Note: the PDK is modified. The flow below ran on IHP SG13G2 with a modified .lib file, in which the cells' delays, pin capacitances and power were randomly rescaled. The results are therefore not those of the original IHP SG13G2. The other PDK files (.lef, .gds, wire RC) are unchanged.

### src/rtl/can_mac_pkg.sv
// can_mac_pkg: shared CAN MAC FSM states, ISO 11898-1 field lengths and the CRC-15 step function
package can_mac_pkg;
  typedef enum logic [3:0] {
    S_IDLE, S_SOF, S_ARB, S_CTRL, S_DATA, S_CRC,
    S_CRC_DEL, S_ACK, S_ACK_DEL, S_EOF, S_IFS
  } state_t;
  localparam int ID_LEN = 11;
  localparam int ARB_LEN = 12;
  localparam int CTRL_LEN = 6;
  localparam int CRC_LEN = 15;
  localparam int EOF_LEN = 7;
  localparam int IFS_LEN = 3;
  localparam logic [14:0] CRC15_POLY = 15'h4599;
  function automatic logic [14:0] crc15_next(input logic [14:0] crc, input logic b);
    return {crc[13:0], 1'b0} ^ ((b ^ crc[14]) ? CRC15_POLY : 15'h0);
  endfunction
endpackage

### src/rtl/can_crc15.sv
// can_crc15: bit-serial CAN CRC-15 accumulator
// Ports: clk, reset (sync, active-low), clear (zero the register),
//        enable (fold bit_in into the CRC), bit_in, crc[14:0].
module can_crc15
  import can_mac_pkg::*;
(
  input  logic        clk,
  input  logic        reset,
  input  logic        clear,
  input  logic        enable,
  input  logic        bit_in,
  output logic [14:0] crc
);
  always_ff @(posedge clk)
    if (!reset || clear) crc <= '0;
    else if (enable) crc <= crc15_next(crc, bit_in);
endmodule

### src/rtl/can_mac_tx_sequencer.sv
// can_mac_tx_sequencer: CAN standard-frame transmit sequencer feeding the bit serializer
// Ports: clk, reset (sync, active-low); frame request tx_start/tx_id/tx_rtr/tx_dlc/tx_data;
//        status tx_busy/tx_done; serializer handshake bit_in/valid/ready and stuffing_enable.
// Build option: define CAN_TX_IFS_EN to append 3 recessive intermission bits after EOF.
module can_mac_tx_sequencer
  import can_mac_pkg::*;
(
  input  logic              clk,
  input  logic              reset,
  input  logic              tx_start,
  input  logic [ID_LEN-1:0] tx_id,
  input  logic              tx_rtr,
  input  logic [3:0]        tx_dlc,
  input  logic [63:0]       tx_data,
  output logic              tx_busy,
  output logic              tx_done,
  output logic              bit_in,
  output logic              valid,
  input  logic              ready,
  output logic              stuffing_enable
);
  state_t state, nxt;
  logic [6:0] cnt, len;
  logic [ID_LEN-1:0] id;
  logic rtr;
  logic [3:0] dlc, nb;
  logic [63:0] data, w, sh;
  logic [14:0] crc;
  logic accept, xfer, last;
  assign accept = (state == S_IDLE) && tx_start;
  assign xfer = valid && ready;
  assign last = cnt == len - 7'd1;
  assign nb = rtr ? 4'd0 : (dlc > 4'd8 ? 4'd8 : dlc);
  assign valid = state != S_IDLE;
  assign tx_busy = valid;
  assign stuffing_enable = state < S_CRC_DEL;
  // Each field is left-aligned in w; the counter shifts the current bit into the MSB.
  assign sh = w << cnt;
  assign bit_in = sh[63];
  always_comb begin
    len = 7'd1;
    w = '1;
    nxt = S_IDLE;
    case (state)
      S_SOF:     begin w = '0; nxt = S_ARB; end
      S_ARB:     begin len = 7'(ARB_LEN); w = {id, rtr, 52'h0}; nxt = S_CTRL; end
      S_CTRL:    begin len = 7'(CTRL_LEN); w = {2'b00, dlc, 58'h0}; nxt = nb == 4'd0 ? S_CRC : S_DATA; end
      S_DATA:    begin len = {nb, 3'b000}; w = data; nxt = S_CRC; end
      S_CRC:     begin len = 7'(CRC_LEN); w = {crc, 49'h0}; nxt = S_CRC_DEL; end
      S_CRC_DEL: nxt = S_ACK;
      S_ACK:     nxt = S_ACK_DEL;
      S_ACK_DEL: nxt = S_EOF;
`ifdef CAN_TX_IFS_EN
      S_EOF:     begin len = 7'(EOF_LEN); nxt = S_IFS; end
`else
      S_EOF:     begin len = 7'(EOF_LEN); nxt = S_IDLE; end
`endif
      S_IFS:     begin len = 7'(IFS_LEN); nxt = S_IDLE; end
      default:   nxt = S_IDLE;
    endcase
  end
  // CRC covers SOF through DATA only.
  can_crc15 u_crc (
    .clk    (clk),
    .reset  (reset),
    .clear  (accept),
    .enable (xfer && state < S_CRC),
    .bit_in (bit_in),
    .crc    (crc)
  );
  always_ff @(posedge clk)
    if (!reset) begin
      state <= S_IDLE;
      cnt <= '0;
      tx_done <= 1'b0;
    end else begin
      tx_done <= 1'b0;
      if (accept) begin
        state <= S_SOF;
        cnt <= '0;
        id <= tx_id;
        rtr <= tx_rtr;
        dlc <= tx_dlc;
        data <= tx_data;
      end else if (xfer) begin
        cnt <= last ? '0 : cnt + 7'd1;
        if (last) begin
          state <= nxt;
          tx_done <= nxt == S_IDLE;
        end
      end
    end
endmodule
### config.mk
export PLATFORM = ihp-sg13g2
export DESIGN_NAME = can_mac_tx_sequencer
export DESIGN_NICKNAME = d
export VERILOG_FILES = /design/src/rtl/can_mac_pkg.sv /design/src/rtl/can_crc15.sv /design/src/rtl/can_mac_tx_sequencer.sv
export SDC_FILE = /design/constraint.sdc
export NUM_CORES = 1
export LEC_CHECK = 0
export ABC_AREA = 1
export CAP_MARGIN = 20
export CORE_MARGIN = 20
export CORE_UTILIZATION = 63
export DETAILED_ROUTE_END_ITERATION = 10
export DONT_BUFFER_PORTS = 1
export HOLD_SLACK_MARGIN = 0.06
export LIB_FILES = /design/modified/sg13g2_stdcell_typ_1p20V_25C.lib
export PLACE_DENSITY = 0.84
export REMOVE_ABC_BUFFERS = 1
export SLEW_MARGIN = 25
export SYNTH_ARGS = -nofsm -noshare
export SYNTH_HDL_FRONTEND = slang
export SYNTH_SLANG_ARGS = --single-unit
### constraint.sdc
create_clock -name clk -period 1.4 [get_ports clk]
set_input_delay 0.14 -clock clk [delete_from_list [all_inputs] [get_ports clk]]
set_output_delay 0.14 -clock clk [all_outputs]
set_load 0.01 [all_outputs]
### ihp-sg13g2_excerpts/config.mk
# From ihp-sg13g2/config.mk (excerpt)
# A value set with ?= is a default, which the design's own settings replace.
export DONT_USE_CELLS += \
sg13g2_lgcp_1 \
sg13g2_sighold \
sg13g2_slgcp_1 \
sg13g2_dfrbp_2
export MIN_ROUTING_LAYER    ?= Metal2
export MAX_ROUTING_LAYER    ?= Metal5
### ihp-sg13g2_excerpts/tech.lef
# From ihp-sg13g2/lef/sg13g2_tech.lef (excerpt)
LAYER Metal1
  TYPE ROUTING ;
  DIRECTION HORIZONTAL ;
  PITCH 0.42 ;
  WIDTH 0.16 ;
END Metal1
LAYER Metal2
  TYPE ROUTING ;
  DIRECTION VERTICAL ;
  PITCH 0.48 ;
  WIDTH 0.20 ;
END Metal2
LAYER Metal3
  TYPE ROUTING ;
  DIRECTION HORIZONTAL ;
  PITCH 0.42 ;
  WIDTH 0.20 ;
END Metal3
LAYER Metal4
  TYPE ROUTING ;
  DIRECTION VERTICAL ;
  PITCH 0.48 ;
  WIDTH 0.20 ;
END Metal4
LAYER Metal5
  TYPE ROUTING ;
  DIRECTION HORIZONTAL ;
  PITCH 0.42 ;
  WIDTH 0.20 ;
END Metal5
# From ihp-sg13g2/lef/sg13g2_stdcell.lef (excerpt)
SITE CoreSite
  CLASS CORE ;
  SIZE 0.48 BY 3.78 ;
END CoreSite
### ihp-sg13g2_excerpts/setRC.tcl
# From ihp-sg13g2/setRC.tcl (excerpt)
# Resistance in kohm and capacitance in pF, per um of wire. Final timing uses extracted values instead.
set_layer_rc -layer Metal2 -resistance 2.53519E-03 -capacitance 1.69121E-04
set_layer_rc -layer Metal3 -resistance 1.54329E-03 -capacitance 1.82832E-04
set_layer_rc -layer Metal4 -resistance 6.31424E-04 -capacitance 1.66454E-04
set_layer_rc -layer Metal5 -resistance 6.84051E-04 -capacitance 8.57431E-05
set_wire_rc -signal -resistance 2.07259E-03 -capacitance 1.73072E-04
set_wire_rc -clock -resistance 2.48603E-03 -capacitance 1.44812E-04
### ihp-sg13g2_excerpts/modified/cells.lib
/* modified .lib (not the original values) */
/* An excerpt, not the whole library; the values are the modified ones that the flow read. It holds,
   for a selection of cell families, the type with the most instances after synthesis of the first
   run. Some cells of the worst setup path after layout of the first run are included. Some of that
   path's arcs have their delay table, with only the index points near the path's slews and loads.
   The other tables are samples, cut to their first index points. Other cells, attributes and tables
   are omitted. */
/* /design/modified/sg13g2_stdcell_typ_1p20V_25C.lib (modified) */
library (sg13g2_stdcell_typ_1p20V_25C) {
  delay_model : table_lookup;
  capacitive_load_unit (1,pf);
  leakage_power_unit : "1pW";
  time_unit : "1ns";
  voltage_unit : "1V";
  input_threshold_pct_fall : 50;
  input_threshold_pct_rise : 50;
  nom_voltage : 1.2;
  output_threshold_pct_fall : 50;
  output_threshold_pct_rise : 50;
  slew_lower_threshold_pct_fall : 20;
  slew_lower_threshold_pct_rise : 20;
  slew_upper_threshold_pct_fall : 80;
  slew_upper_threshold_pct_rise : 80;
  power_lut_template (POWER_7x7ds1) {
    variable_1 : input_transition_time;
    variable_2 : total_output_net_capacitance;
  }
  lu_table_template (TIMING_DELAY_7x7ds1) {
    variable_1 : input_net_transition;
    variable_2 : total_output_net_capacitance;
  }
  power_lut_template (passive_POWER_7x1ds1) {
    variable_1 : input_transition_time;
  }
  cell (sg13g2_a21oi_1) {
    area : 9.072;
    cell_leakage_power : 88.1473;
    pin (Y) {
      direction : "output";
      function : "!((A1*A2)+B1)";
      timing () {
        related_pin : "A1";
        timing_sense : negative_unate;
        timing_type : combinational;
        cell_fall (TIMING_DELAY_7x7ds1) {
          index_1 ("0.0186, 0.0966, 0.174");
          index_2 ("0.001, 0.0234");
          values ( \
            "0.021718, 0.0738524", \
            "0.0377479, 0.0969579", \
            "0.0477765, 0.11728" \
          );
        }
      }
      internal_power () {
        related_pin : "B1";
        rise_power (POWER_7x7ds1) {
          index_1 ("0.0186, 0.0966, 0.174");
          index_2 ("0.001, 0.0234, 0.039");
          values ( \
            "0.00167563, 0.00200996, 0.00197912", \
            "0.00163122, 0.00182401, 0.00185989", \
            "0.00174628, 0.00176681, 0.00181127" \
          );
        }
      }
    }
    pin (A1) {
      direction : "input";
      capacitance : 0.00256183;
    }
    pin (A2) {
      direction : "input";
      capacitance : 0.00259207;
    }
    pin (B1) {
      direction : "input";
      capacitance : 0.00244655;
    }
  }
  cell (sg13g2_and2_2) {
    area : 10.8864;
    cell_leakage_power : 170.359;
    pin (X) {
      direction : "output";
      function : "(A*B)";
      timing () {
        related_pin : "A";
        timing_sense : positive_unate;
        timing_type : combinational;
        cell_rise (TIMING_DELAY_7x7ds1) {
          index_1 ("0.0186, 0.0966, 0.174");
          index_2 ("0.001, 0.0468, 0.078");
          values ( \
            "0.0837223, 0.163105, 0.207994", \
            "0.120811, 0.201052, 0.24594", \
            "0.147356, 0.22954, 0.27454" \
          );
        }
      }
    }
    pin (A) {
      direction : "input";
      capacitance : 0.00187859;
    }
    pin (B) {
      direction : "input";
      capacitance : 0.00188938;
    }
  }
  cell (sg13g2_buf_2) {
    area : 9.072;
    pin (X) {
      direction : "output";
      function : "A";
      timing () {
        related_pin : "A";
        timing_sense : positive_unate;
        timing_type : combinational;
        cell_rise (TIMING_DELAY_7x7ds1) {
          index_1 ("0.0186, 0.0966, 0.174");
          index_2 ("0.001, 0.0468, 0.078");
          values ( \
            "0.0515828, 0.116106, 0.15637", \
            "0.0860277, 0.151545, 0.191765", \
            "0.108314, 0.175195, 0.215476" \
          );
        }
      }
    }
    pin (A) {
      direction : "input";
      capacitance : 0.00275022;
    }
  }
  cell (sg13g2_buf_4) {
    area : 14.5152;
    cell_leakage_power : 202.412;
    pin (X) {
      direction : "output";
      function : "A";
    }
    pin (A) {
      direction : "input";
      capacitance : 0.00388726;
    }
  }
  cell (sg13g2_dfrbpq_1) {
    area : 48.9888;
    cell_leakage_power : 423.728;
    pin (Q) {
      direction : "output";
      function : "IQ";
    }
    pin (CLK) {
      direction : "input";
      capacitance : 0.00191108;
      internal_power () {
        rise_power (passive_POWER_7x1ds1) {
          index_1 ("0.0186, 0.0966");
          values ( \
            "0.00618621, 0.00596988" \
          );
        }
      }
    }
    pin (D) {
      direction : "input";
      capacitance : 0.000979538;
    }
    pin (RESET_B) {
      direction : "input";
      capacitance : 0.0035098;
    }
    ff (IQ,IQN) {
      clear : "RESET_B'";
      clocked_on : "CLK";
      next_state : "D";
    }
  }
  cell (sg13g2_dfrbpq_2) {
    area : 50.8032;
    pin (Q) {
      direction : "output";
      function : "IQ";
      timing () {
        related_pin : "CLK";
        timing_sense : non_unate;
        timing_type : rising_edge;
        cell_fall (TIMING_DELAY_7x7ds1) {
          index_1 ("0.0186, 0.0966");
          index_2 ("0.001, 0.0468, 0.078");
          values ( \
            "0.16346, 0.224586, 0.258943", \
            "0.200286, 0.261341, 0.295736" \
          );
        }
      }
    }
    pin (CLK) {
      direction : "input";
      capacitance : 0.00191755;
    }
    pin (D) {
      direction : "input";
      capacitance : 0.000982063;
    }
    pin (RESET_B) {
      direction : "input";
      capacitance : 0.0035402;
    }
    ff (IQ,IQN) {
      clear : "RESET_B'";
      clocked_on : "CLK";
      next_state : "D";
    }
  }
  cell (sg13g2_inv_1) {
    area : 5.4432;
    cell_leakage_power : 39.692;
    pin (Y) {
      direction : "output";
      function : "!(A)";
    }
    pin (A) {
      direction : "input";
      capacitance : 0.00223661;
    }
  }
  cell (sg13g2_inv_8) {
    area : 18.144;
    pin (Y) {
      direction : "output";
      function : "!(A)";
      timing () {
        related_pin : "A";
        timing_sense : negative_unate;
        timing_type : combinational;
        cell_rise (TIMING_DELAY_7x7ds1) {
          index_1 ("0.0186, 0.0966");
          index_2 ("0.001, 0.1872, 0.312");
          values ( \
            "0.0125754, 0.0651635, 0.0986216", \
            "0.0231382, 0.0978015, 0.132613" \
          );
        }
      }
    }
    pin (A) {
      direction : "input";
      capacitance : 0.0175115;
    }
  }
  cell (sg13g2_mux2_1) {
    area : 18.144;
    cell_leakage_power : 160.12;
    pin (X) {
      direction : "output";
      function : "(!S*A0)+(S*A1)";
      timing () {
        related_pin : "A0";
        timing_sense : positive_unate;
        timing_type : combinational;
        cell_rise (TIMING_DELAY_7x7ds1) {
          index_1 ("0.0186, 0.0966, 0.174");
          index_2 ("0.001, 0.0234, 0.039");
          values ( \
            "0.0762072, 0.144328, 0.187146", \
            "0.110464, 0.178905, 0.221816", \
            "0.133775, 0.203078, 0.246127" \
          );
        }
      }
      internal_power () {
        related_pin : "S";
        rise_power (POWER_7x7ds1) {
          index_1 ("0.0186, 0.0966");
          index_2 ("0.001, 0.0234");
          values ( \
            "0.0056276, 0.00586357", \
            "0.00557097, 0.00579497" \
          );
        }
      }
    }
    pin (A0) {
      direction : "input";
      capacitance : 0.00225225;
    }
    pin (A1) {
      direction : "input";
      capacitance : 0.00233653;
    }
    pin (S) {
      direction : "input";
      capacitance : 0.00409075;
    }
  }
  cell (sg13g2_nand2_1) {
    area : 7.2576;
    cell_leakage_power : 59.3093;
    pin (Y) {
      direction : "output";
      function : "!(A*B)";
    }
    pin (A) {
      direction : "input";
      capacitance : 0.00204901;
    }
    pin (B) {
      direction : "input";
      capacitance : 0.00211447;
    }
  }
  cell (sg13g2_nand2_2) {
    area : 10.8864;
    pin (Y) {
      direction : "output";
      function : "!(A*B)";
      timing () {
        related_pin : "A";
        timing_sense : negative_unate;
        timing_type : combinational;
        cell_fall (TIMING_DELAY_7x7ds1) {
          index_1 ("0.0186, 0.0966, 0.174");
          index_2 ("0.001, 0.0468, 0.078");
          values ( \
            "0.0194313, 0.0899409, 0.136489", \
            "0.0340649, 0.118919, 0.166034", \
            "0.0423216, 0.14409, 0.194095" \
          );
        }
      }
    }
    pin (A) {
      direction : "input";
      capacitance : 0.00397005;
    }
    pin (B) {
      direction : "input";
      capacitance : 0.00405632;
    }
  }
  cell (sg13g2_nor2_1) {
    area : 7.2576;
    cell_leakage_power : 58.8757;
    pin (Y) {
      direction : "output";
      function : "!(A+B)";
    }
    pin (A) {
      direction : "input";
      capacitance : 0.00261498;
    }
    pin (B) {
      direction : "input";
      capacitance : 0.00251039;
    }
  }
  cell (sg13g2_nor2b_2) {
    area : 12.7008;
    pin (Y) {
      direction : "output";
      function : "!(A+!B_N)";
      timing () {
        related_pin : "B_N";
        timing_sense : positive_unate;
        timing_type : combinational;
        cell_rise (TIMING_DELAY_7x7ds1) {
          index_1 ("0.0186, 0.0966, 0.174");
          index_2 ("0.001, 0.0468");
          values ( \
            "0.0549901, 0.149787", \
            "0.0816088, 0.176489", \
            "0.099281, 0.194716" \
          );
        }
      }
    }
    pin (A) {
      direction : "input";
      capacitance : 0.00487762;
    }
    pin (B_N) {
      direction : "input";
      capacitance : 0.0023052;
    }
  }
  cell (sg13g2_o21ai_1) {
    area : 9.072;
    cell_leakage_power : 110.177;
    pin (Y) {
      direction : "output";
      function : "!((A1+A2)*B1)";
      timing () {
        related_pin : "A1";
        timing_sense : negative_unate;
        timing_type : combinational;
        cell_rise (TIMING_DELAY_7x7ds1) {
          index_1 ("0.0186, 0.0966, 0.174");
          index_2 ("0.001, 0.0234");
          values ( \
            "0.0407733, 0.136412", \
            "0.0581625, 0.15618", \
            "0.0694692, 0.173097" \
          );
        }
      }
    }
    pin (A1) {
      direction : "input";
      capacitance : 0.00323669;
    }
    pin (A2) {
      direction : "input";
      capacitance : 0.00320698;
    }
    pin (B1) {
      direction : "input";
      capacitance : 0.00308124;
    }
  }
  cell (sg13g2_tiehi) {
    area : 7.2576;
    cell_leakage_power : 34.8397;
    pin (L_HI) {
      direction : "output";
      function : "1";
    }
  }
  cell (sg13g2_xnor2_1) {
    area : 14.5152;
    cell_leakage_power : 167.5;
    pin (Y) {
      direction : "output";
      function : "!(A^B)";
      timing () {
        related_pin : "A";
        timing_sense : non_unate;
        timing_type : combinational;
        cell_rise (TIMING_DELAY_7x7ds1) {
          index_1 ("0.0186, 0.0966, 0.174");
          index_2 ("0.001, 0.0234");
          values ( \
            "0.0304618, 0.104392", \
            "0.0458852, 0.122406", \
            "0.0554664, 0.137966" \
          );
        }
      }
    }
    pin (A) {
      direction : "input";
      capacitance : 0.00477852;
    }
    pin (B) {
      direction : "input";
      capacitance : 0.00432506;
    }
  }
}
Results with the modified .lib:
**Use of the excerpt's cells after synthesis of the first run**

Cells by type:

| cell type | count | area (um2) |
|---|---|---|
| dfrbpq_1 | 107 | 5241.8 |
| a21oi_1 | 90 | 816.5 |
| nand2_1 | 75 | 544.3 |
| nor2_1 | 56 | 406.4 |
| inv_1 | 55 | 299.4 |
| mux2_1 | 53 | 961.6 |
| o21ai_1 | 39 | 353.8 |
| nand2_2 | 17 | 185.1 |
| buf_4 | 11 | 159.7 |
| xnor2_1 | 10 | 145.2 |
| buf_2 | 8 | 72.6 |
| inv_8 | 2 | 36.3 |
| nor2b_2 | 1 | 12.7 |
| and2_2 | 1 | 10.9 |
| tiehi | 1 | 7.3 |
| other types (18) | 99 | 1153.6 |
| total | 625 | 10407.0 |

**Cell delays on the worst setup path of the routed design of the first run**

Extracted parasitics: loads include the wires, and delays are computed at the effective capacitance, not at the whole load.

- Path kind: register to output
- Launch clock arrival: 0.3088 ns

Arc by arc:

| cell type | timing arc | edge in and out | wire delay to the input (ns) | input slew (ns) | fanout | output load (pF) | cell delay (ns) | output arrival (ns) |
|---|---|---|---|---|---|---|---|---|
| dfrbpq_2 | CLK to Q | rise to fall | 0.0000 | 0.0306 | 5 | 0.0417 | 0.2230 | 0.5318 |
| inv_8 | A to Y | fall to rise | 0.0005 | 0.0751 | 2 | 0.0087 | 0.0230 | 0.5552 |
| nand2_2 | A to Y | rise to fall | 0.0001 | 0.0172 | 5 | 0.0261 | 0.0574 | 0.6127 |
| nor2_2 | B to Y | fall to rise | 0.0002 | 0.0625 | 6 | 0.0383 | 0.1132 | 0.7262 |
| buf_2 | A to X | rise to rise | 0.0012 | 0.1206 | 5 | 0.0198 | 0.1200 | 0.8474 |
| a21oi_1 | A1 to Y | rise to fall | 0.0002 | 0.0489 | 1 | 0.0092 | 0.0480 | 0.8956 |
| a21oi_2 | A2 to Y | fall to rise | 0.0002 | 0.0408 | 1 | 0.0029 | 0.0355 | 0.9312 |
| nor2b_2 | B_N to Y | rise to rise | 0.0000 | 0.0246 | 1 | 0.0052 | 0.0658 | 0.9970 |
| nand2_2 | A to Y | rise to fall | 0.0000 | 0.0288 | 1 | 0.0048 | 0.0274 | 1.0244 |
| nand2_2 | B to Y | fall to rise | 0.0000 | 0.0212 | 1 | 0.0056 | 0.0225 | 1.0469 |
| nand2_2 | A to Y | rise to fall | 0.0001 | 0.0173 | 1 | 0.0062 | 0.0272 | 1.0742 |
| a21oi_2 | A2 to Y | fall to rise | 0.0001 | 0.0223 | 2 | 0.0116 | 0.0459 | 1.1201 |
| buf_2 | A to X | rise to rise | 0.0001 | 0.0439 | 1 | 0.0184 | 0.0872 | 1.2074 |

- Arrival time: 1.2079 ns
- Required time: 1.2600 ns
- Slack: 0.0521 ns

Results with the modified .lib:
==> flow_summary.yaml, run 1 <==
setup_path:
  critPathLaunchType: "flop"
  cp_cell_sequence: "inv_8, nand2_2, nor2_2, buf_2, a21oi_1, a21oi_2, nor2b_2, nand2_2, nand2_2, nand2_2, a21oi_2, buf_2"
  rrSetupSlack_ps: 100
  r2r_end: "cnt[3]"
  slowest_delay_ps: 220
  worstSetupPathType: "flop to output pin"
  cp_common_cell: "nand2_2"
  crit_slowest_cell: "dfrbpq_2"
  rr_startpoint: "state[3]"
  cp.required_ps: 1260
  cp-startpoint: "state[3]"
  cp_max_fo: 6
  arrival_ps: 1210
  cp-end-kind: "output pin"
  rr_worst_depth: 13
drt:
  wl_per_cell_um: 26.7
  drc: 0
  ant_nets: 0
  metal4_length_um: 1580
  wl_metal2_um: 12200
  vias: 5136
  vias_per_cell: 5.97
  wl_um: 23000
  metal3WireLength_um: 9170
  first_iter_violations: 403
  dr.pass1.iters: 5
clock_tree:
  cts_tree: "done"
  clock_path_buffers: 2
  clkTransAtPathRegs_ps: 30
  cts_sinks: 107
  h-tree-depth: 4
  clk_latency_ps: 310
  numCtsBuffers: 17
  cts_root_buffer: "buf_4"
floorplan:
  core_um2: 16000
  tap_cells: 0
  start_util_pct: 65.1
  num_rows: 33
  die_h_um: 169
  ioPinCount: 89
  dieArea_um2: 28400
  die_w_um: 169
timing:
  setup_viol: 0
  hold_viol_final: 0
  min_period_over_period_pct: 96.3
  period_needed_ps: 1350
  fmax_mhz: 742
  worstMarginPinSlew_ps: 240
  final.setup.tns_ps: 0
  drv_slew: 0
  rsz0062_at_grt: "true"
  slew_headroom_pct: 90.4
  fanout_violations: 1
  skew_ps: 2.54
cells_and_area:
  drive_gt1_share_pct: 10.6
  post-route-util_pct: 81.4
  syn_to_final_growth_pct: 25.1
  stdcell_area_um2: 13000
  nNetsFinal: 941
  final_cell_mix: "tiehi (107), dfrbpq_1 (101), a21oi_1 (90), dlygate4sd3_1 (83), nand2_1 (73)"
  antennaDiodeCount: 0
  final_common_cell: "tiehi"
yosys:
  synthesis.area_um2: 10400
  ys_seq_area_share_pct: 50.4
  synth_seq_cells: 107
  syn_inst: 625
  syn_area_per_cell_um2: 16.7
  yosysWarningCount: 1
  synth_cell_types: 33
hold_path:
  min_path_cells: 3
  min_from: "reset"
  hp-class: "input port to flop"
  min_to: "data[12]"
grt:
  grt_pass1_vias: 5091
  grt_max_degree: 17
  antenna_found_initial: 0
  grt_usage_pct: 11.0
  grt_pass1_wl_um: 35500
  grt_overflow: 0
placement:
  dpl_cell_area_um2: 11100
  place.gp.congestion: 0.543
  dp_hpwl_um: 15800
  io_buffer_count: 0
power_and_ir_drop:
  totalPowerFinal_mw: 5.05
  p_leak_nw: 195
  irDropWorstVdd_mv: 5.03
  p_per_area_nw_per_um2: 388
status:
  status: "complete, but fails checks"
  violations: "fanout limit"
run:
  maxCapViolCount: 0
cell families after synthesis:
group                     share of synthesized area (%)
DFF                                                50.4
buffers and inverters                              8.09
muxes                                              9.24
other                                            0.0697
xor gates and xnor gates                           1.81
and+or+nand+nor                                    16.6
AOI/OAI and AO/OA                                  13.8
how the worst max path moves through the flow:
stage	cells past startpoint	to	slack (ps)
2_1_floorplan	5	data[10]	-610
3_3_place_gp	7	data[27]	120
3_5_place_dp	7	data[11]	70
4_1_cts	13	bit_in	6
5_1_grt	13	bit_in	-20
6_report	12	bit_in	50
per-stage QoR:
step	setup WS, ps	std cells	hold WS [ps]
after floorplan	-609	698	202
after global placement	124	747	206
after detailed placement	74.1	747	206
after CTS	5.53	852	171
after global routing	-23.5	860	75.9
final	52.1	860	88.1
per-layer routing:
| layer | vias to the layer above | track usage [%] | part of all wire [%] |
|---|---|---|---|
| Metal1 | 2524 | - | - |
| Metal2 | 2341 | 30.2 | 53 |
| Metal3 | 258 | 15.4 | 40 |
| Metal4 | 13 | 0.484 | 6.9 |
| Metal5 | - | 0 | 0.16 |
power breakdown:
part | total [mW] | switching, mW | internal, mW
combinational | 0.783 | 0.427 | 0.356
sequential | 2.92 | 0.211 | 2.71
clock | 1.35 | 0.627 | 0.719
total | 5.05 | 1.27 | 3.79
sequential cells by signal, summed over array words and instances, names as in the netlist:
register   cells
cnt            7
data          64
dlc            4
id            11
rtr            1
state          4
tx_done        1
u_crc.crc     15
cells in the mapped netlist:
cell	instances	area, um2
dfrbpq_1	107	5240
a21oi_1	90	816
nand2_1	75	544
nor2_1	56	406
inv_1	55	299
mux2_1	53	962
o21ai_1	39	354
nand2_2	17	185
nand3_1	16	145
nor3_1	12	109
buf_4	11	160
a22oi_1	10	108
xnor2_1	10	145
a21oi_2	9	131
buf_2	8	72.6
nor2_2	8	87.1
buf_1	7	50.8
nor2b_1	7	63.5
buf_8	6	142
nor4_1	5	54.4
nand2b_1	3	27.2
nor3_2	3	49.0
xor2_1	3	43.5
a21o_1	2	25.4
inv_2	2	14.5
inv_4	2	21.8
inv_8	2	36.3
nand3b_1	2	25.4
and2_2	1	10.9
buf_16	1	45.4
nand4_1	1	10.9
nor2b_2	1	12.7
tiehi	1	7.26
cell type report:
type                            instances  area (um2)
Sequential cell                       107        5250
Multi-Input combinational cell        423        4340
Fill cell                             585        2970
Timing Repair Buffer                  140        1860
Tie cell                              107         777
Clock buffer                           17         392
Inverter                               61         374
Clock inverter                          5        27.2
critical path: cells and delay by family, from the launching register on:
family | cells | cell delay [ps]
DFF | 1 | 220
buffers and inverters | 3 | 230
and+or+nand+nor | 6 | 320
AOI/OAI and AO/OA | 3 | 140
what timing repair did:
item                                    in CTS  in global routing
pin swaps                                    0                  2
hold buffers                                83                  0
gates resized for setup                      9                 17
endpoints found under the setup margin       1                  3
hold endpoints to repair                    88                  0
setup buffers                                0                  8
Note: power is estimated with default switching activity, not from simulation.
==> inputs of run 2 (changes only) <==
--- a/config.mk
+++ b/config.mk
@@ -7,8 +7,10 @@
 export LEC_CHECK = 0
 export ABC_AREA = 1
 export CAP_MARGIN = 20
+export CELL_PAD_IN_SITES_DETAIL_PLACEMENT = 1
+export CELL_PAD_IN_SITES_GLOBAL_PLACEMENT = 2
 export CORE_MARGIN = 20
-export CORE_UTILIZATION = 63
+export CORE_UTILIZATION = 42
 export DETAILED_ROUTE_END_ITERATION = 10
 export DONT_BUFFER_PORTS = 1
 export HOLD_SLACK_MARGIN = 0.06
Results with the modified .lib:
==> run 2 against run 1 <==
The flow still finishes with violations (fanout limit). Design area up 2.9%. Die area up 37%. Critical path depth down 1. Core utilization down 25 points. Highest routed layer is now Metal4.
==> flow_summary.yaml, run 2 (synthesized netlist as in run 1, its figures left out) <==
status:
  status: "complete, but fails checks"
  violations: "fanout limit"
drt:
  wl_metal2_um: 12800
  top_layer_used: "Metal4"
  drc: 0
  metal4_length_um: 399
  wl_um: 23400
  vias: 4758
  vias_per_cell: 5.53
  dr.pass1.iters: 4
  metal3WireLength_um: 10300
  ant_nets: 0
  first_iter_violations: 185
  wl_per_cell_um: 27.2
floorplan:
  tap_cells: 0
  core_um2: 23700
  die_w_um: 197
  num_rows: 40
  dieArea_um2: 39000
  ioPinCount: 89
  die_h_um: 197
  start_util_pct: 43.9
timing:
  period_needed_ps: 1270
  setup_viol: 0
  worstMarginPinSlew_ps: 205
  slew_headroom_pct: 91.8
  drv_slew: 0
  final.setup.tns_ps: 0
  min_period_over_period_pct: 90.8
  fmax_mhz: 787
  fanout_violations: 1
  holdWs_ps: 94.2
  hold_viol_final: 0
  skew_ps: 13.5
clock_tree:
  cts_tree: "done"
  cts_sinks: 107
  clock_path_buffers: 2
  clkTransAtPathRegs_ps: 30
  numCtsBuffers: 17
  clk_latency_ps: 290
  cts_root_buffer: "buf_8"
  h-tree-depth: 4
placement:
  dpl_cell_area_um2: 11200
  io_buffer_count: 0
  dp_hpwl_um: 17900
  numPlacedInstances: 750
  place.gp.congestion: 0.521
hold_path:
  min_from: "reset"
  min_to: "dlc[3]"
  min_path_cells: 3
  hp-class: "input port to flop"
cells_and_area:
  layout.cells.non_filler: 861
  top_register: "data"
  syn_to_final_growth_pct: 28.7
  antennaDiodeCount: 0
  final_common_cell: "tiehi"
  largest_reg_flops: 64
  nNetsFinal: 942
  final_cell_mix: "tiehi (107), dfrbpq_1 (105), a21oi_1 (90), dlygate4sd3_1 (83), nand2_1 (72)"
  stdcell_area_um2: 13400
  reg_top3: "data: 64 flops, u_crc.crc: 15 flops, id: 11 flops"
  drive_gt1_share_pct: 9.76
setup_path:
  r2r_end: "cnt[4]"
  cp_max_fo: 8
  rr_startpoint: "state[3]"
  rr_worst_depth: 14
  cp-end-kind: "output pin"
  worstSetupPathType: "flop to output pin"
  arrival_ps: 1130
  cp.required_ps: 1260
  rrSetupSlack_ps: 130
  critPathLaunchType: "flop"
  cp-startpoint: "cnt[2]"
power_and_ir_drop:
  irDropWorstVdd_mv: 12.7
  totalPowerFinal_mw: 5.89
  p_per_area_nw_per_um2: 440
  p_leak_nw: 416
grt:
  grt_overflow: 0
  grt_max_degree: 17
  grt_pass1_wl_um: 36000
  grt_pass1_vias: 5208
  grt_usage_pct: 8.16
  antenna_found_initial: 0
run:
  maxCapViolCount: 0
[run 2: changes by cell type in the layout (fill, tap and decap cells not counted), sizes merged]
| cell | delta |
|---|---|
| buf | +1 |
[run 2: what timing repair did]
item	4_1_cts	5_1_grt
hold buffers	83	0
gates resized for setup	0	6
setup endpoints to repair	0	11
setup buffers	0	6
hold endpoints to repair	88	0
[run 2: worst max-delay path: stages (launching register included)]
cell and delay [ps]:
dfrbpq_1 170, buf_2 120, buf_1 150, nand2b_1 50, a21oi_1 50, nand3_1 60, nand2_1 30, nand2_1 30
nand2_1 20, nand2_1 50, a21oi_1 60, a21oi_2 50
[run 2: how the worst max path moves through the flow]
stage          endpoint  slack [ps]  depth (start not counted)
4_1_cts          bit_in          60                         13
3_5_place_dp     cnt[4]         100                         14
2_1_floorplan  data[10]        -610                          5
6_report         bit_in         130                         11
5_1_grt          cnt[4]          -2                         15
3_3_place_gp     cnt[4]         110                         12
[run 2: per-stage QoR]
stage	util [%]	setup slack (ps)
2_1_floorplan	-	-609
3_3_place_gp	47.2	110
6_report	56.4	129
3_5_place_dp	47.2	95.1
4_1_cts	56.2	62.8
5_1_grt	56.4	-1.86
[run 2: layer usage]
| layer | vias up | global-route usage, % |
|---|---|---|
| Metal1 | 2530 | - |
| Metal2 | 2181 | 20.4 |
| Metal3 | 47 | 12.9 |
| Metal4 | 0 | 0.228 |
| Metal5 | - | 0 |
[run 2: area by class of cell]
class / count / area, um2
Fill cell: 1547 / 10300
Clock buffer: 17 / 749
Tie cell: 107 / 777
Multi-Input combinational cell: 423 / 4330
Timing Repair Buffer: 141 / 1900
Sequential cell: 107 / 5250
Clock inverter: 5 / 27.2
Inverter: 61 / 372
[run 2: power by group]
group / total (mW) / internal, mW / switching (mW)
clock: 2.20 / 1.42 / 0.780
sequential: 2.90 / 2.72 / 0.189
combinational: 0.779 / 0.364 / 0.415
total: 5.89 / 4.50 / 1.38
==> inputs of run 3 (changes only) <==
--- a/config.mk
+++ b/config.mk
@@ -5,12 +5,11 @@
 export SDC_FILE = /design/constraint.sdc
 export NUM_CORES = 1
 export LEC_CHECK = 0
-export ABC_AREA = 1
 export CAP_MARGIN = 20
 export CELL_PAD_IN_SITES_DETAIL_PLACEMENT = 1
 export CELL_PAD_IN_SITES_GLOBAL_PLACEMENT = 2
 export CORE_MARGIN = 20
-export CORE_UTILIZATION = 42
+export CORE_UTILIZATION = 44
 export DETAILED_ROUTE_END_ITERATION = 10
 export DONT_BUFFER_PORTS = 1
 export HOLD_SLACK_MARGIN = 0.06
Results with the modified .lib:
==> run 3 against run 2 <==
The run ends with fanout limit, setup timing unresolved. Combinational power up 5.8%. Synthesized cell count fell by 14%. Critical path depth decreased by 2. Sequential share of layout area fell by 0.61 points. Largest cell class unchanged. Highest routed layer unchanged.
==> flow_summary.yaml, run 3 <==
setup_path:
  cp_cell_sequence: "buf_8, mux4_1, mux4_1, nand3b_1, o21ai_1, a22oi_1, buf_2, buf_8, inv_8"
  crit_slowest_cell: "mux4_1"
  slowest_delay_ps: 220
  crit_buf_inv: 4
  critPathLaunchType: "flop"
  arrival_ps: 1390
  cp.required_ps: 1260
  worstSetupPathType: "flop to output pin"
  cp-end-kind: "output pin"
  cp_max_fo: 8
  cpLargestDelayFamily: "multiplexers"
yosys:
  yosysMostFrequentCell: "dfrbpq_1"
  yosysWarningCount: 1
  synth_top_area_share_pct: 50.1
  synthesis.area_um2: 10500
  synth_cell_types: 34
  ys.flop_type: "dfrbpq_1"
  ys_top_cells_by_count: "dfrbpq_1 (107), mux2_1 (95), a21oi_1 (32)"
  yosysTopAreaCell: "dfrbpq_1"
  syn_area_per_cell_um2: 19.4
  synth_area_leaders: "dfrbpq_1 (50%), mux2_1 (16%), mux4_1 (3.6%)"
  syn_inst: 539
  ys_seq_area_share_pct: 50.1
  synth_seq_cells: 107
placement:
  place.gp.congestion: 0.541
  dp_hpwl_um: 17300
  dp_slack_ps: -28.5
  io_buffer_count: 0
  dpl_cell_area_um2: 11400
clock_tree:
  numCtsBuffers: 17
  cts_root_buffer: "buf_8"
  cts_sinks: 107
  h-tree-depth: 4
  clk_latency_ps: 280
  clkTransAtPathRegs_ps: 30
  cts_tree: "done"
  clock_path_buffers: 2
cells_and_area:
  drive_gt1_share_pct: 7.76
  reg_top3: "data: 64 flops, u_crc.crc: 15 flops, id: 11 flops"
  final_common_cell: "tiehi"
  syn_to_final_growth_pct: 30.1
  num-fill-cells: 1429
  largest_reg_flops: 64
  nNetsFinal: 854
  final_cell_mix: "tiehi (107), dfrbpq_1 (102), mux2_1 (95), dlygate4sd3_1 (83), buf_1 (45)"
  antennaDiodeCount: 0
  post-route-util_pct: 58.5
  stdcell_area_um2: 13600
  top_register: "data"
drt:
  vias_per_cell: 5.93
  wl_per_cell_um: 30.9
  wl_um: 23900
  vias: 4587
  dr.pass1.iters: 4
  drc: 0
  first_iter_violations: 224
  ant_nets: 0
grt:
  grt_overflow: 0
  antenna_found_initial: 0
  grt_pass1_wl_um: 36400
  grt_pass1_vias: 4982
  grt_usage_pct: 8.72
  grt_max_degree: 17
power_and_ir_drop:
  irDropWorstVdd_mv: 22.6
  p_per_area_nw_per_um2: 442
  totalPowerFinal_mw: 6.02
  p_leak_nw: 400
status:
  status: "complete, but fails checks"
  violations: "fanout limit, setup timing"
timing:
  fmax_mhz: 654
  worstMarginPinSlew_ps: 295
  final.setup.tns_ps: -500
  period_needed_ps: 1530
  skew_ps: 4.60
  fanout_violations: 1
  min_period_over_period_pct: 109
  setup_viol: 7
  hold_viol_final: 0
  drv_slew: 0
  slew_headroom_pct: 88.3
  layout_setup_ws_ps: -128
  rsz0062_at_grt: "true"
run:
  maxCapViolCount: 0
floorplan:
  die_w_um: 194
  dieArea_um2: 37700
  die_h_um: 194
  num_rows: 40
  core_um2: 23300
  start_util_pct: 44.9
  tap_cells: 0
  ioPinCount: 89
hold_path:
  hp-class: "input port to flop"
-- run 3: where the power goes --
group | internal [mW] | switching, mW
Sequential | 2.73 | 0.241
Combinational | 0.459 | 0.365
Clock | 1.42 | 0.797
Total | 4.62 | 1.40
-- run 3: layout make-up --
cell class | count | area [um2] | share of cell area (%)
tie | 107 | 777 | 5.70
inverter | 12 | 78.0 | 0.573
sequential | 107 | 5250 | 38.6
multi-input combinational | 368 | 4670 | 34.3
clock inverter | 5 | 27.2 | 0.200
timing repair buffer | 157 | 2070 | 15.2
clock buffer | 17 | 749 | 5.50
-- run 3: logic make-up after synthesis --
kind of cell           after synthesis  share of synthesized area, %
buffers and inverters               63                          5.29
AO/OA/AOI/OAI                       95                          9.39
XOR/XNOR                            10                          1.39
AND/OR/NAND/NOR                    158                          13.7
multiplexers                       105                          20.1
flip-flops                         107                          50.1
other                                1                        0.0693
-- run 3: worst reg2reg max path, stage delays in order (launching register included) --
cell	delay, ps
dfrbpq_2	190
buf_8	90
mux4_1	220
mux4_1	210
nand3b_1	40
o21ai_1	50
a22oi_1	110
buf_2	120
buf_1	100
buf_8	80
and4_1	150
nor4_1	30
-- run 3: routing by layer --
layer   global-route usage (%)  vias to the layer above  wire, um
Metal1                       -                     2394         -
Metal5                       0                        -         0
Metal4                       0                        0       199
Metal3                    13.8                       51     10600
Metal2                    22.0                     2142     13000
-- run 3: final timing paths --
check	start	to	slack, ps	depth (start not counted)
setup / recovery	cnt[2]	bit_in	-130	9
hold / removal	ready	u_crc.crc[0]	90	3
setup reg to reg	cnt[2]	u_crc.crc[8]	-90	11
hold reg to reg	u_crc.crc[1]	u_crc.crc[2]	260	2
-- run 3: per-stage QoR --
stage	hold WS (ps)	cells
after global placement	226	662
after floorplan	214	594
after detailed placement	230	662
after global routing	85.2	773
final	91.3	773
after CTS	74.3	769
-- run 3: timing repair --
action,4_1_cts,5_1_grt
endpoints found under the setup margin,6,58
hold buffers,83,0
setup buffers,2,4
resized for setup,7,18
pin swaps,1,3
endpoints found under the hold margin,89,0
